[src/rtl/uart_pkg.sv]
// Shared definitions for the memory-mapped UART: register offsets, STAT bit
// positions and the TX/RX state encodings.
package uart_pkg;

    localparam logic [31:0] OFF_TXD  = 32'd0;
    localparam logic [31:0] OFF_RXD  = 32'd4;
    localparam logic [31:0] OFF_STAT = 32'd8;

    localparam int STAT_RX_VALID  = 0;
    localparam int STAT_TX_BUSY   = 1;
    localparam int STAT_FRAME_ERR = 2;
    localparam int STAT_OVERRUN   = 3;
    localparam int STAT_TX_ERR    = 4;
    localparam int STAT_TX_DONE   = 5;
    localparam int STAT_RX_IE     = 8;
    localparam int STAT_TX_IE     = 9;

    typedef enum logic [1:0] {
        TX_IDLE,
        TX_START,
        TX_DATA,
        TX_STOP
    } tx_state_e;

    typedef enum logic [1:0] {
        RX_IDLE,
        RX_START,
        RX_DATA,
        RX_STOP
    } rx_state_e;

endpackage

[src/rtl/uart_rx_core.sv]
// 8N1 receiver: rx synchronizer, start-bit qualification and LSB-first shifter.
// Each completed frame yields one byte_valid pulse with the byte and stop level.
module uart_rx_core
    import uart_pkg::*;
#(
    parameter int BAUD_DIV = 10416
) (
    input  logic       clk,
    input  logic       reset,
    input  logic       rx,
    output logic [7:0] data,
    output logic       byte_valid,
    output logic       stop_ok
);

    localparam int CNT_W = $clog2(BAUD_DIV);
    localparam logic [CNT_W-1:0] CNT_LAST = CNT_W'(BAUD_DIV - 1);
    localparam logic [CNT_W-1:0] CNT_MID  = CNT_W'(BAUD_DIV / 2 - 1);

    rx_state_e        state, state_next;
    logic [2:0]       sync_q;
    logic [CNT_W-1:0] cnt;
    logic [2:0]       bit_cnt;
    logic [7:0]       shift_q;
    logic             rx_s, fall, tick, shift_en, done;

    // sync_q[1:0] is the two-flop synchronizer; sync_q[2] only delays it for edge detection.
    assign rx_s = sync_q[1];
    assign fall = sync_q[2] & ~sync_q[1];

    // NOTE: sequential state uses <= so every flop samples pre-edge values regardless of block order.
    always_ff @(posedge clk or negedge reset) begin
        if (!reset) sync_q <= 3'b111;
        else        sync_q <= {sync_q[1:0], rx};
    end

    always_ff @(posedge clk or negedge reset) begin
        if (!reset) state <= RX_IDLE;
        else        state <= state_next;
    end

    // NOTE: every always_comb output gets a default first so no path leaves it unassigned (no latch).
    always_comb begin
        state_next = state;
        case (state)
            RX_IDLE:  if (fall) state_next = RX_START;
            RX_START: if (tick) state_next = rx_s ? RX_IDLE : RX_DATA;
            RX_DATA:  if (tick && bit_cnt == 3'd7) state_next = RX_STOP;
            RX_STOP:  if (tick) state_next = RX_IDLE;
            default:  state_next = RX_IDLE;
        endcase
    end

    // Start bit is probed at mid-bit; every later sample is a full bit time on.
    always_comb begin
        tick     = 1'b0;
        shift_en = 1'b0;
        done     = 1'b0;
        case (state)
            RX_START: tick = (cnt == CNT_MID);
            RX_DATA: begin
                tick     = (cnt == CNT_LAST);
                shift_en = tick;
            end
            RX_STOP: begin
                tick = (cnt == CNT_LAST);
                done = tick;
            end
            default: ;
        endcase
    end

    always_ff @(posedge clk or negedge reset) begin
        if (!reset) begin
            cnt        <= '0;
            bit_cnt    <= '0;
            shift_q    <= '0;
            data       <= '0;
            byte_valid <= 1'b0;
            stop_ok    <= 1'b0;
        end else begin
            byte_valid <= done;
            if (state == RX_IDLE || state_next != state || cnt == CNT_LAST)
                cnt <= '0;
            else
                cnt <= cnt + CNT_W'(1);
            if (state == RX_IDLE)
                bit_cnt <= '0;
            else if (shift_en)
                bit_cnt <= bit_cnt + 3'd1;
            if (shift_en)
                shift_q <= {rx_s, shift_q[7:1]};
            if (done) begin
                data    <= shift_q;
                stop_ok <= rx_s;
            end
        end
    end

endmodule

[src/rtl/uart_mmio_port.sv]
// Bus-side UART responder: TXD/RXD/STAT registers, 8N1 transmitter, flags and
// a level interrupt. Reads are combinational so loads complete in one cycle.
module uart_mmio_port
    import uart_pkg::*;
#(
    parameter int          BAUD_DIV = 10416,
    parameter logic [31:0] BASE     = 32'h4000_0018
) (
    input  logic        clk,
    input  logic        reset,
    input  logic        rd,
    input  logic        wr,
    input  logic [31:0] addr,
    input  logic [31:0] wdata,
    output logic [31:0] rdata,
    output logic        irq,
    input  logic        rx,
    output logic        tx
);

    localparam int CNT_W = $clog2(BAUD_DIV);
    localparam logic [CNT_W-1:0] CNT_LAST = CNT_W'(BAUD_DIV - 1);

    logic sel_txd, sel_rxd, sel_stat;
    logic txd_wr, rxd_rd, stat_wr;

    assign sel_txd  = (addr == BASE + OFF_TXD);
    assign sel_rxd  = (addr == BASE + OFF_RXD);
    assign sel_stat = (addr == BASE + OFF_STAT);
    assign txd_wr   = wr & sel_txd;
    assign rxd_rd   = rd & sel_rxd;
    assign stat_wr  = wr & sel_stat;

    logic unused_wdata;
    assign unused_wdata = ^wdata[31:10];

    // ---------------- transmitter ----------------
    tx_state_e        tx_state, tx_state_next;
    logic [CNT_W-1:0] tx_cnt;
    logic [2:0]       tx_bit;
    logic [7:0]       tx_byte;
    logic             tx_tick, tx_busy, tx_accept, tx_done_set, tx_err_set;

    always_ff @(posedge clk or negedge reset) begin
        if (!reset) tx_state <= TX_IDLE;
        else        tx_state <= tx_state_next;
    end

    always_comb begin
        tx_state_next = tx_state;
        case (tx_state)
            TX_IDLE:  if (txd_wr) tx_state_next = TX_START;
            TX_START: if (tx_tick) tx_state_next = TX_DATA;
            TX_DATA:  if (tx_tick && tx_bit == 3'd7) tx_state_next = TX_STOP;
            TX_STOP:  if (tx_tick) tx_state_next = TX_IDLE;
            default:  tx_state_next = TX_IDLE;
        endcase
    end

    always_comb begin
        tx          = 1'b1;
        tx_busy     = (tx_state != TX_IDLE);
        tx_tick     = tx_busy && (tx_cnt == CNT_LAST);
        tx_accept   = txd_wr && !tx_busy;
        tx_err_set  = txd_wr && tx_busy;
        tx_done_set = (tx_state == TX_STOP) && tx_tick;
        case (tx_state)
            TX_START: tx = 1'b0;
            TX_DATA:  tx = tx_byte[tx_bit];
            default:  tx = 1'b1;
        endcase
    end

    always_ff @(posedge clk or negedge reset) begin
        if (!reset) begin
            tx_cnt  <= '0;
            tx_bit  <= '0;
            tx_byte <= '0;
        end else begin
            if (tx_accept)
                tx_byte <= wdata[7:0];
            if (!tx_busy || tx_tick)
                tx_cnt <= '0;
            else
                tx_cnt <= tx_cnt + CNT_W'(1);
            if (!tx_busy)
                tx_bit <= '0;
            else if (tx_state == TX_DATA && tx_tick)
                tx_bit <= tx_bit + 3'd1;
        end
    end

    // ---------------- receiver ----------------
    logic [7:0] rx_byte;
    logic       rx_byte_valid, rx_stop_ok;

    uart_rx_core #(
        .BAUD_DIV (BAUD_DIV)
    ) u_rx (
        .clk        (clk),
        .reset      (reset),
        .rx         (rx),
        .data       (rx_byte),
        .byte_valid (rx_byte_valid),
        .stop_ok    (rx_stop_ok)
    );

    // ---------------- flags and enables ----------------
    logic [7:0] rx_data;
    logic       rx_valid, frame_err, overrun, tx_err, tx_done, rx_ie, tx_ie;

    // Hardware set terms are OR-ed after the clear term so a same-edge set beats W1C.
    always_ff @(posedge clk or negedge reset) begin
        if (!reset) begin
            rx_data   <= '0;
            rx_valid  <= 1'b0;
            frame_err <= 1'b0;
            overrun   <= 1'b0;
            tx_err    <= 1'b0;
            tx_done   <= 1'b0;
            rx_ie     <= 1'b0;
            tx_ie     <= 1'b0;
        end else begin
            if (rx_byte_valid) begin
                rx_data  <= rx_byte;
                rx_valid <= 1'b1;
            end else if (rxd_rd) begin
                rx_valid <= 1'b0;
            end
            overrun   <= (rx_byte_valid && rx_valid && !rxd_rd)
                         || (overrun && !(stat_wr && wdata[STAT_OVERRUN]));
            frame_err <= (rx_byte_valid && !rx_stop_ok)
                         || (frame_err && !(stat_wr && wdata[STAT_FRAME_ERR]));
            tx_err    <= tx_err_set  || (tx_err  && !(stat_wr && wdata[STAT_TX_ERR]));
            tx_done   <= tx_done_set || (tx_done && !(stat_wr && wdata[STAT_TX_DONE]));
            if (stat_wr) begin
                rx_ie <= wdata[STAT_RX_IE];
                tx_ie <= wdata[STAT_TX_IE];
            end
        end
    end

    logic [31:0] stat;

    always_comb begin
        stat                 = '0;
        stat[STAT_RX_VALID]  = rx_valid;
        stat[STAT_TX_BUSY]   = tx_busy;
        stat[STAT_FRAME_ERR] = frame_err;
        stat[STAT_OVERRUN]   = overrun;
        stat[STAT_TX_ERR]    = tx_err;
        stat[STAT_TX_DONE]   = tx_done;
        stat[STAT_RX_IE]     = rx_ie;
        stat[STAT_TX_IE]     = tx_ie;
    end

    // TXD is write-only and reads back as zero.
    always_comb begin
        rdata = '0;
        if (rd) begin
            if (sel_rxd)
                rdata = {24'd0, rx_data};
            else if (sel_stat)
                rdata = stat;
        end
    end

    assign irq = (rx_ie & rx_valid) | (tx_ie & tx_done);

endmodule

[config.mk]
export PLATFORM = asap7
export DESIGN_NAME = uart_mmio_port
export DESIGN_NICKNAME = d
export VERILOG_FILES = /design/src/rtl/uart_pkg.sv /design/src/rtl/uart_rx_core.sv /design/src/rtl/uart_mmio_port.sv
export SDC_FILE = /design/constraint.sdc
export NUM_CORES = 1
export LEC_CHECK = 0
export BUFFER_PORTS_ARGS = -buffer_cell BUFx2_ASAP7_75t_R
export CORE_ASPECT_RATIO = 1.5
export CORE_MARGIN = 1
export CORE_UTILIZATION = 40
export CORNER = BC
export CTS_CLUSTER_DIAMETER = 15
export DETAILED_ROUTE_END_ITERATION = 8
export PLACE_DENSITY = 0.61
export SYNTH_ARGS = -nofsm -noshare
export SYNTH_HDL_FRONTEND = slang
export SYNTH_SLANG_ARGS = --single-unit
[constraint.sdc]
# times in ps, capacitances in fF
create_clock -name clk -period 220 [get_ports clk]
set_input_delay 11 -clock clk [delete_from_list [all_inputs] [get_ports clk]]
set_output_delay 11 -clock clk [all_outputs]
set_load 5 [all_outputs]
### After elaboration in Yosys (flattened, before gate mapping)

Cells that the tools add are included.

| storage, ports and cells | value |
|---|---|
| bits in registers | 82 |
| bits of input ports | 69 |
| output and inout port bits | 34 |
| logic and storage cells | 120 |

| operators by class | value |
|---|---|
| add/sub/neg operators | 4 |
| order comparisons | 1 |
| equality and inequality tests | 20 |
| multiplexer cells | 28 |
| bitwise logic cells | 8 |
| reductions and logical operators | 39 |

Operator list:

| kind | number |
|---|---|
| $eq 32x31->1 const B | 3 |
| $mux 32 | 2 |
| $add 14x1->14 const B | 2 |
| $eq 14x14->1 const B | 2 |
| $mux 14 | 2 |
| $logic_and 1x1->1 | 18 |
| $mux 2 | 9 |
| $pmux 2 s4 | 2 |
| $eq 14x13->1 const B | 1 |
| $mux 3 | 4 |
| $mux 10 | 1 |
| $eq 2x2->1 const B | 4 |
| $ne 2x2->1 const B | 4 |
| $logic_not 1->1 | 7 |
| $logic_or 1x1->1 | 7 |
| $add 3x1->3 const B | 2 |
| $and 1x1->1 | 6 |
| $eq 3x3->1 const B | 2 |
| $reduce_bool 2->1 | 3 |
| $mux 1 | 5 |
| $eq 2x1->1 const B | 2 |
| $logic_not 2->1 | 2 |
| $lt 3x4->1 const B | 1 |
| $pmux 1 s2 | 2 |
| other kinds (7) | 7 |

### Depth between registers and ports, before layout

Gate-level depths: netlist (run 1).

| depth | value |
|---|---|
| depth after elaboration | 10 |
| depth in mapped cells | 8 |
| gate-level depth less buffers | 5 |

### Modules after synthesis

From an unflattened synthesis (run 1), not the netlist that was laid out.

| unflattened totals | value |
|---|---|
| cells, all modules | 442 |
| area total of the unflattened synthesis | 63.642 um2 |

Modules (own cells, without submodules):

| module | times used | cells each | area an instance (um2) | seq. area each (um2) |
|---|---|---|---|---|
| uart_mmio_port | 1 | 262 | 35.371 | 15.921 |
| uart_rx_core | 1 | 180 | 28.271 | 15.163 |

### Worst setup path after synthesis (run 1)

OpenSTA, ideal clock, no wires.

| timing path | value |
|---|---|
| kind | reg-to-reg |
| start point | reg u_rx.cnt[5] |
| end point | reg u_rx.cnt[13] |
| arrival time | 185.4 ps |
| slack | 20.1 ps |
| stages on the path, launching flop included | 6 |
| buffers on the path | 0 |
| period minus slack after synthesis | 199.9 ps |
| cells stage by stage | DFFASRHQNx1 > OR5x1 > OR3x2 > OR3x1 > XNOR2x2 > AND2x4 |

| on the way | value |
|---|---|
| cells in the longest elaborated chain, start to end | 9 |
| elaborated cells on any way between the ends | 13 |
| those cells by class | add/sub (1); eq/ne (3); mux (6); reduce/logical (3) |

RTL lines:

| element | RTL line | source |
|---|---|---|
| start, declared | uart_rx_core.sv:22 | `logic [CNT_W-1:0] cnt;` |
| start signal, assigned | uart_rx_core.sv:86 | `cnt <= cnt + CNT_W'(1);` |
| $eq 14x13->1 or $eq 14x14->1 (tied branches) | n/a |  |
| $pmux 1 s2 | uart_rx_core.sv:59 | `case (state)` |
| $logic_and 1x1->1 | uart_rx_core.sv:48 | `RX_DATA: if (tick && bit_cnt == 3'd7) state_next = RX_STOP;` |
| $mux 2 | uart_rx_core.sv:48 |  |
| $pmux 2 s4 | uart_rx_core.sv:45 | `case (state)` |
| $ne 2x2->1 | uart_rx_core.sv:83 | `if (state == RX_IDLE \|\| state_next != state \|\| cnt == CNT_LAST)` |
| $logic_or 1x1->1 (2 in series) | uart_rx_core.sv:83 |  |
| $mux 14 (*) | uart_rx_core.sv:83 |  |

Mark *: on every way between the ends. The rest lies on a longest branch, timed or not.
A chain may end at the register's enable or synchronous reset.

### Final worst setup path (run 1)

| timing path | value |
|---|---|
| start point | reg tx_bit[1] |
| end point | out tx |

| on the way | value |
|---|---|
| cells in the longest elaborated chain, start to end | 3 |

RTL lines:

| element | RTL line | source |
|---|---|---|
| start, declared | uart_mmio_port.sv:40 | `logic [2:0] tx_bit;` |
| start signal, assigned | uart_mmio_port.sv:89 | `tx_bit <= tx_bit + 3'd1;` |
| $bmux 1 s3 | uart_mmio_port.sv:69 | `TX_DATA: tx = tx_byte[tx_bit];` |
| $mux 1 (implied by the code) | uart_mmio_port.sv:69 |  |
| $pmux 1 s2 | uart_mmio_port.sv:67 | `case (tx_state)` |
| end, declared | uart_mmio_port.sv:18 | `output logic tx` |

Every way passes these cells. The select of a mux whose other input is x is not followed.

==> out/results.ini, run 1 <==
[clocking]
clock_latency_ps=48
h-tree-depth=3
clockBufferDepth=2
cts_inserted_buffers=9
path_clk_slew_ps=20
clockRootBuffer=BUFx4
cts_tree=built
cts.sink_count=82

[finish]
area_growth_pct=25.53
drive_gt1_share_pct=32.92
finalNetCount=711
utilization_pct=50.90
num-fill-cells=844
antennaDiodeCount=0
stdcell_count=761

[global_routing]
grt_pass1_vias=4550
grt_max_degree=30
grt-ovfl-total=0
track_usage_pct=7.351
grt_pass1_wl_um=2049

[job]
cap_violations=0

[synth]
synth_top_area_share_pct=48.55
synth_area_per_cell_sq_um=0.1448
yosysMostFrequentCell=DFFASRHQNx1
synth-seq-area-share_pct=48.55
ys_warn_count=1
synth_compound_area_share_pct=15.10
synthArstFlopShare_pct=100.0
synth_area_sq_um=64.02
synth_commonest_cells=82 x DFFASRHQNx1, 55 x INVx1, 44 x NAND2x1
syn_inst=442
yosys.area_share.simple_pct=25.55
synthXorXnorAreaFrac_pct=2.277
ys_ff_latch=82
synthAdderAreaFrac_pct=0
ys.flop_type=DFFASRHQNx1
synth_top_area_cell=DFFASRHQNx1
synth_comb_area_leader=simple AND/OR/NAND/NOR gates
synth_area_leaders=DFFASRHQNx1 49%, NAND2x1 6.0%, OA21x2 4.3%
ys_types=37

[floorplan]
floorplan.die_area_sq_um=215.7
fp.dieH_um=17.49
die_w_um=12.33
start_util_pct=40.55
design.portCount=103
row_count=57
core_sq_um=157.9

[detailed_routing]
highest_layer=M5
drt_wl_total_um=1255
wl_m4_um=74
dr.first_iter.drc_count=84
drt_first_pass_iters=4
drtAntennaViolNets=0
drc=0
m3_length_um=690
drt-m2-wl_um=412
wl_per_cell_um=1.649
avgViaCountPerCell=5.930
vias=4513

[sta]
fin_crit_ps=217.0
tns_ps=0
finalMaxSlewViolations=0
fin_worst_skew_ps=3.868
tightest_slew_ps=82.45
fmax_mhz=4607
rsz0062_at_grt=yes
layout_setup_ws_ps=2.953
hold_viol=0
final-setup-viol-count=0
relSlewSlack_pct=74.23
period_share_pct=98.66

[placement]
port_buffers=58
dp.cells=704
post-place-ws_ps=18.68
dp_hpwl_um=961
gp_congestion=0.5517

[worst_setup_path]
r2r-start=tx_cnt[6]$_DFF_PN0_
crit_type=reg -> out
r2r_slack_ps=12
cp_max_fo=4
r2r_cells=5
endpoint_kind=output port
critPathSlowestCell=DFFASRHQNx1
worstSetupStartpointType=flop
worstPathArrival_ps=206
critPathRequiredTime_ps=209
critPathMaxStageDelay_ps=44
r2r_end=tx_cnt[13]$_DFF_PN0_
path_cells=BUFx3 > NAND2x1 > OA211x2 > OR3x1 > AO21x1 > OA21x2 > BUFx6f

[hold_path]
hold_path_startpoint=wdata[3]
hold_path_class=in -> reg
worst_hold_path.endpoint=tx_byte[3]$_DFFE_PN0P_
worstHoldPathCells=4

[pwr]
ir_worst_vdd_uv=4275
leakage_nw=42.03
power_density_nw_per_um2=12810

[run_status]
status=complete, no violations

-- per-stage QoR --
| step | hold WS (ps) | instance area (sq um) | power [mW] |
|---|---|---|---|
| 2_1_floorplan | -14.79 | 68.48 | 0.5866 |
| 6_report | 2.811 | 80.37 | 1.030 |
| 3_5_place_dp | 12.15 | 75.38 | 0.6397 |
| 3_3_place_gp | 12.22 | 75.38 | 0.6380 |
| 5_1_grt | 1.124 | 80.37 | 1.063 |
| 4_1_cts | 1.206 | 80.35 | 1.035 |
-- registers in the layout, summed over array words and instances (netlist names) --
| register | cells |
|---|---|
| u_rx.cnt | 14 |
| tx_bit | 3 |
| u_rx.stop_ok | 1 |
| tx_cnt | 14 |
| rx_data | 8 |
| u_rx.byte_valid | 1 |
| u_rx.data | 8 |
| frame_err | 1 |
| overrun | 1 |
| rx_valid | 1 |
| u_rx.sync_q | 3 |
| rx_ie | 1 |
| tx_done | 1 |
| tx_err | 1 |
| tx_ie | 1 |
| tx_byte | 8 |
| u_rx.shift_q | 8 |
| tx_state | 2 |
| u_rx.bit_cnt | 3 |
| u_rx.state | 2 |
-- placed cells by master, fill, tap and decap left out, drive strengths merged, types with 3 or more instances in the layout --
cell / instances
AOI21: 12
AND2: 17
TIEHI: 82
NOR2: 14
OAI22: 7
AND4: 8
XNOR2: 6
OA21: 27
OR4: 19
OR5: 5
NAND2: 45
OR2: 7
XOR2: 3
TIELO: 22
DFFASRHQN: 82
AND3: 31
OR3: 15
AND5: 5
INV: 59
OA211: 4
OAI21: 14
AO21: 19
BUF: 136
-- power breakdown --
part           leakage (nW)  switching (mW)  internal, mW
Clock                  1.49           0.206         0.182
Combinational          31.9           0.106         0.111
Sequential             8.66          0.0329         0.391
-- repair_timing --
action	in CTS	in global routing
pin swaps	0	4
gates resized for setup	3	1
endpoints found under the hold margin	44	0
hold buffers	38	0
setup buffers	3	0
setup endpoints to repair	1	1
cloned	0	0
-- cell families (layout without fill, tap and decap cells) --
family | count (synthesis) | in the layout
simple gates | 169 | 169
buf+inv | 92 | 195
compound gates | 88 | 88
flops | 82 | 82
xor+xnor | 9 | 9
other cells | 2 | 104
-- per-layer routing --
metal  vias up  global-route usage, %
M1        1770                      -
M2        2457                  14.09
M3         206                  16.56
M4          80                  1.813
M5           0                  3.250
M6           0                      0
M7           -                      0
-- cell type report --
class	count	area, sq um	area share (%)
timing repair buffer	124	9.637	11.99
tap	114	3.324	4.136
multi-input combinational	266	27.48	34.20
inverter	55	2.420	3.012
tie	104	4.549	5.660
clock buffer	12	1.502	1.869
clock inverter	4	0.3645	0.4536
sequential	82	31.08	38.68
-- critical path: cells and delay by family, from the launching register on --
kind            cells  cell delay [ps]
compound gates      3               55
simple gates        2               26
flops               1               44
buf+inv             2               32
-- worst max path at each step --
stage | cells after the start | from | to | slack, ps
after detailed placement | 5 | tx_cnt[6]$_DFF_PN0_ | tx_cnt[13]$_DFF_PN0_ | 19
after floorplan | 5 | u_rx.cnt[5]$_DFF_PN0_ | u_rx.cnt[13]$_DFF_PN0_ | 20
after CTS | 7 | tx_bit[1]$_DFFE_PN0P_ | tx | 0.9
after global placement | 5 | tx_cnt[6]$_DFF_PN0_ | tx_cnt[13]$_DFF_PN0_ | 20
after global routing | 7 | tx_bit[1]$_DFFE_PN0P_ | tx | -4
final | 7 | tx_bit[1]$_DFFE_PN0P_ | tx | 3
Power figures use the tool's default switching activity.
==> inputs of run 2 (changes only) <==
==> constraint.sdc (replaced) <==
# times in ps, capacitances in fF
create_clock -name clk -period 220 [get_ports clk]
set_input_delay 44 -clock clk [delete_from_list [all_inputs] [get_ports clk]]
set_output_delay 44 -clock clk [all_outputs]
set_load 5 [all_outputs]
==> out/results.ini, run 2 (same netlist as run 1, synthesis figures left out) <==
[run_status]
status=complete, but fails checks
violations=negative setup slack

[finish]
final_area_sq_um=79.65  ; -0.89%
area_growth_pct=24.41
finalNetCount=684  ; -3.8%
drive_gt1_share_pct=30.32  ; -2.6 points
utilization_pct=50.44  ; -0.45 points
reg_top3=tx_cnt x14, u_rx.cnt x14
final_cell_mix=82 x DFFASRHQNx1, 82 x TIEHIx1, 55 x INVx1
antennaDiodeCount=0  ; unchanged

[pwr]
leakage_nw=42.55  ; +1.3%
power_frac_comb_pct=21.0  ; about the same
netSwitchingFraction_pct=34.84  ; +1.3 points
power_density_nw_per_um2=12870  ; +0.42%
ir_worst_vdd_uv=4388  ; +2.6%
pwr-share-seq_pct=41.3  ; about the same
intPower_uw=667.6  ; -2.3%
netSwitchingPower_uw=357.0  ; +3.2%
clkPwrFrac_pct=37.7  ; about the same

[detailed_routing]
avgViaCountPerCell=6.097  ; +2.8%
dr.first_iter.drc_count=81  ; -3.6%
drt_first_pass_iters=4  ; unchanged
wl_per_cell_um=1.707  ; +3.5%
drtAntennaViolNets=0  ; unchanged
drc=0  ; unchanged
vias=4475  ; -0.84%
drt_wl_total_um=1253  ; -0.16%

[clocking]
cts.sink_count=82  ; unchanged
cts_inserted_buffers=9  ; unchanged
h-tree-depth=3  ; unchanged
clockRootBuffer=BUFx4
clockBufferDepth=2  ; unchanged
cts_tree=built
path_clk_slew_ps=21  ; about the same
clock_latency_ps=50  ; +2 ps

[worst_setup_path]
endpoint_kind=output port
critPathRequiredTime_ps=176  ; -33 ps
crit_family=compound AO/OA/AOI/OAI gates
cpMostUsedCell=BUFx6f
crit_type=reg -> out
worstSetupStartpointType=flop
cp_max_fo=5  ; +1
critPathMaxStageDelay_ps=48  ; +3 ps
critPathBufInv=2  ; unchanged
path_cells=BUFx6f > NAND2x1 > OA211x2 > OR3x1 > AO21x1 > OA21x2 > BUFx6f
critPathSlowestCell=DFFASRHQNx1
worstPathArrival_ps=209  ; +3 ps

[floorplan]
design.portCount=103  ; unchanged
fp.dieH_um=17.49  ; unchanged
die_w_um=12.33  ; unchanged
row_count=57  ; unchanged
floorplan.die_area_sq_um=215.7  ; unchanged
core_sq_um=157.9  ; unchanged
start_util_pct=40.55  ; unchanged

[sta]
relSlewSlack_pct=69.53  ; -4.7 points
period_share_pct=115.2  ; +17 points
fin_worst_skew_ps=4.124  ; +0.2564 ps
fin_crit_ps=253.5  ; +36.40 ps
rsz0062_at_grt=yes
tightest_slew_ps=97.50  ; +15.05 ps
final-setup-viol-count=9  ; +9
tns_ps=-117.0  ; -117.0 ps
fmax_mhz=3946  ; -14%
finalMaxSlewViolations=0  ; unchanged
layout_setup_ws_ps=-33.45  ; -36.40 ps
hold_viol=0  ; unchanged
hold_slack_ps=4.626  ; +1.815 ps

[global_routing]
grt_pass1_wl_um=2035  ; -0.68%
grt-ovfl-total=0  ; unchanged
grt_pass1_vias=4521  ; -0.64%
track_usage_pct=7.317  ; -0.034 points
grt_max_degree=25  ; -17%

[placement]
dp_hpwl_um=968.3  ; +0.76%
gp_congestion=0.5420  ; -1.8%
port_buffers=58  ; unchanged
post-place-ws_ps=-16.39  ; -35.06 ps
place_area_sq_um=76.20  ; +1.1%

[job]
cap_violations=0  ; unchanged

[hold_path]
hold_path_class=in -> reg

## run 2: changes by cell type in the layout (fill, tap and decap cells not counted), moves of 2 or more
cell / delta
BUFx2: -53
BUFx6f: +7
NOR2x1: -2
NOR2x2: +2
BUFx3: +19
## run 2: metrics by stage
stage / power [mW] / std cells
global route: 1.058 / 734
finish: 1.025 / 734
floorplan: 0.5866 / 544
CTS: 1.030 / 734
global placement: 0.6436 / 712
detailed placement: 0.6458 / 712
## run 2: what timing repair did
item / 4_1_cts / 5_1_grt
setup endpoints to repair: 11 / 11
pin swaps: 9 / 6
hold buffers: 1 / 0
setup buffers: 3 / 0
gates resized for setup: 28 / 6
cloned: 2 / 0
hold endpoints to repair: 1 / 0
## run 2: layout make-up
class / count / area [sq um]
inverters: 55 / 2.406
well taps: 114 / 3.324
flip-flops and latches: 82 / 31.08
tie cells: 104 / 4.549
clock buffers: 11 / 1.327
fillers: 856 / 78.25
repair buffers: 97 / 8.456
clock inverters: 5 / 0.7290
multi-input cells: 266 / 27.77
## run 2: routing by layer
layer / up-vias / track usage (%) / routed length, um
M3: 210 / 16.49 / 693
M7: - / 0 / 0
M2: 2471 / 14.10 / 420
M5: 0 / 3.231 / 72
M4: 79 / 1.719 / 67
M1: 1715 / - / -
M6: 0 / 0 / 0
## run 2: worst register-to-register path, stage by stage (launching register included)
cell and delay [ps]:
DFFASRHQNx1 57, OR4x1 36, OR4x1 40, OR4x1 35, XNOR2x1 12, AND2x4 15
## run 2: power groups by stage
stage                     sequential, mW  clock, mW  combinational (mW)
after global placement             0.434          0               0.210
after floorplan                    0.439          0               0.147
final                              0.423      0.387               0.215
after CTS                          0.423      0.392               0.215
after global routing               0.425      0.408               0.226
after detailed placement           0.435          0               0.211
## run 2: path summary, 6_finish.rpt
check | start | end | slack [ps] | cells after the start
min in group asynchronous | reset | u_rx.cnt[0]$_DFF_PN0_ | 6 | 1
min reg2reg | u_rx.sync_q[0]$_DFF_PN1_ | u_rx.sync_q[1]$_DFF_PN1_ | 30 | 1
max | tx_bit[1]$_DFFE_PN0P_ | tx | -33 | 7
max reg2reg | tx_cnt[4]$_DFF_PN0_ | tx_cnt[13]$_DFF_PN0_ | 11 | 5
min | rx | u_rx.sync_q[0]$_DFF_PN1_ | 5 | 2
max in group asynchronous | reset | tx_cnt[0]$_DFF_PN0_ | 146 | 2
==> inputs of run 3 (changes only) <==
--- a/config.mk
+++ b/config.mk
@@ -13,6 +13,7 @@
 export CTS_CLUSTER_DIAMETER = 15
 export DETAILED_ROUTE_END_ITERATION = 8
 export PLACE_DENSITY = 0.61
+export SETUP_SLACK_MARGIN = 15.0
 export SYNTH_ARGS = -nofsm -noshare
 export SYNTH_HDL_FRONTEND = slang
 export SYNTH_SLANG_ARGS = --single-unit
==> constraint.sdc (replaced) <==
# times in ps, capacitances in fF
create_clock -name clk -period 290 [get_ports clk]
set_input_delay 58 -clock clk [delete_from_list [all_inputs] [get_ports clk]]
set_output_delay 58 -clock clk [all_outputs]
set_load 5 [all_outputs]
==> out/results.ini, run 3 (same netlist as run 1, synthesis figures left out) <==
[run_status]
status=complete, no violations

[sta]
hold_viol=0  ; unchanged
tightest_slew_ps=133.6  ; +36.09 ps
fin_worst_skew_ps=3.432  ; -0.6925 ps
final-setup-viol-count=0  ; -9
hold_slack_ps=7.532  ; +2.905 ps
fin_crit_ps=267.6
fmax_mhz=3737
rsz0062_at_grt=yes
relSlewSlack_pct=58.25  ; -11 points
period_share_pct=92.29
tns_ps=0  ; +117.0 ps
finalMaxSlewViolations=0  ; unchanged

[hold_path]
hold_path_class=in -> reg

[placement]
dp.cells=687  ; -3.5%
dp_hpwl_um=939.7  ; -3.0%
port_buffers=58  ; unchanged
gp_congestion=0.5397  ; -0.42%

[pwr]
clkPwrFrac_pct=40.7  ; +3.0 points
leakage_nw=38.52  ; -9.5%
intPower_uw=548.0  ; -18%
pwr-share-seq_pct=42.0  ; +0.7 points
netSwitchingFraction_pct=30.56  ; -4.3 points
power_density_nw_per_um2=10310  ; -20%
ir_worst_vdd_uv=3621  ; -17%
power_frac_comb_pct=17.4  ; -3.6 points
netSwitchingPower_uw=241.1  ; -32%

[worst_setup_path]
critPathLaunch=tx_bit[1]$_DFFE_PN0P_
crit_family=compound AO/OA/AOI/OAI gates
r2r_slack_ps=57  ; +47 ps
cp_max_fo=6  ; +1
endpoint_kind=output port
critPathBufInv=2  ; unchanged
worstPathArrival_ps=210  ; about the same
worstSetupStartpointType=flop
path_cells=BUFx6f > NAND2x1 > OA211x2 > OR3x1 > AO21x1 > OA21x2 > BUFx6f
r2r_cells=5  ; unchanged
critPathRequiredTime_ps=232  ; +56 ps
critPathMaxStageDelay_ps=47  ; about the same
crit_cells=7  ; unchanged
cpMostUsedCell=BUFx6f
r2r-start=u_rx.cnt[8]$_DFF_PN0_
r2r_end=u_rx.cnt[10]$_DFF_PN0_
crit_type=reg -> out
critPathSlowestCell=DFFASRHQNx1
cp-endpoint=tx

[global_routing]
grt_max_degree=31  ; +24%
grt-ovfl-total=0  ; unchanged
gr-usage-m3_pct=15.59  ; -0.90 points
busiest_layer=M3
track_usage_pct=7.111  ; -0.21 points
grt_pass1_wl_um=1986  ; -2.4%
grtUsagem2_pct=13.86  ; -0.24 points
m4_usage_pct=1.962  ; +0.24 points
grt_pass1_vias=4316  ; -4.5%

[clocking]
cts_tree=built
clockBufferDepth=2  ; unchanged
clockRootBuffer=BUFx4
path_clk_slew_ps=18  ; -3 ps
clock_latency_ps=47  ; -2 ps
cts.sink_count=82  ; unchanged
h-tree-depth=3  ; unchanged
cts_hold_buf=0  ; -1
cts_inserted_buffers=9  ; unchanged

[floorplan]
core_sq_um=157.9  ; unchanged
die_w_um=12.33  ; unchanged
design.portCount=103  ; unchanged
floorplan.die_area_sq_um=215.7  ; unchanged
fp.dieH_um=17.49  ; unchanged
start_util_pct=40.55  ; unchanged
row_count=57  ; unchanged

[detailed_routing]
drt_wl_total_um=1224  ; -2.3%
wl_per_cell_um=1.734  ; +1.6%
drtAntennaViolNets=0  ; unchanged
dr.first_iter.drc_count=134  ; +65%
avgViaCountPerCell=6.174  ; +1.3%
drc=0  ; unchanged
drt_first_pass_iters=4  ; unchanged
vias=4359  ; -2.6%

[finish]
drive_gt1_share_pct=26.86  ; -3.5 points
stdcell_count=706  ; -3.8%
antennaDiodeCount=0  ; unchanged
final_cell_mix=82 x DFFASRHQNx1, 82 x TIEHIx1, 58 x BUFx2
area_growth_pct=19.61
reg_top3=tx_cnt x14, u_rx.cnt x14
utilization_pct=48.49  ; -1.9 points
num-fill-cells=861  ; +0.58%
finalNetCount=657  ; -3.9%

[job]
cap_violations=0  ; unchanged

==> run 3: cell types whose count changed in the layout (fill, tap and decap cells not counted), sizes merged <==
cell     previous run  this run
INV                59        55
BUF               108        85
CKINVDC             1         0
==> run 3: power by group through the flow <==
stage | Sequential, mW | Combinational, mW | Clock (mW)
after CTS | 0.331 | 0.137 | 0.325
after global placement | 0.338 | 0.135 | 0
final | 0.331 | 0.137 | 0.321
after global routing | 0.332 | 0.144 | 0.338
after floorplan | 0.333 | 0.112 | 0
after detailed placement | 0.339 | 0.136 | 0
==> run 3: worst min path at each step <==
stage                                  start                       end  slack, ps  cells after the start
floorplan           u_rx.sync_q[0]$_DFF_PN1_  u_rx.sync_q[1]$_DFF_PN1_         31                      1
global placement    u_rx.sync_q[0]$_DFF_PN1_  u_rx.sync_q[1]$_DFF_PN1_         31                      1
detailed placement  u_rx.sync_q[0]$_DFF_PN1_  u_rx.sync_q[1]$_DFF_PN1_         32                      1
CTS                                       rx  u_rx.sync_q[0]$_DFF_PN1_          7                      1
global route                              rx  u_rx.sync_q[0]$_DFF_PN1_          4                      1
finish                                    rx  u_rx.sync_q[0]$_DFF_PN1_          8                      1
==> run 3: layout make-up <==
type                    count  area (sq um)  share of cell area (%)
multi-input cells         266         27.67                   36.14
flip-flops and latches     82         31.08                   40.59
clock buffers              15         2.085                   2.723
tie cells                 104         4.549                   5.941
repair buffers             70         5.453                   7.121
inverters                  55         2.406                   3.142
well taps                 114         3.324                   4.341
==> run 3: routing by layer <==
| layer | routed length (um) | vias to the layer above |
|---|---|---|
| M2 | 412 | 2437 |
| M4 | 72 | 81 |
| M3 | 658 | 182 |
| M6 | 0 | 0 |
| M7 | 0 | - |
| M5 | 80 | 0 |
| M1 | - | 1659 |
==> run 3: worst register-to-register path, delay by kind of cell, from the launching register on <==
family / cells / stage delay (ps)
flip-flops: 1 / 58
AND/OR/NAND/NOR: 4 / 104
AO/OA/AOI/OAI: 1 / 56
==> run 3: what timing repair did <==
item | 4_1_cts | 5_1_grt
setup buffers | 3 | 0
cloned | 0 | 1
setup endpoints to repair | 4 | 2
endpoints found under the hold margin | 0 | 0
resized for setup | 1 | 4
==> run 3: through the flow <==
step           setup WS [ps]  area (sq um)  total power, mW
2_1_floorplan          49.21         68.48           0.4450
6_report               22.37         76.57           0.7891
5_1_grt                15.57         76.57           0.8142
4_1_cts                19.52         76.37           0.7929
3_5_place_dp           14.60         73.83           0.4748
3_3_place_gp           14.29         73.83           0.4728
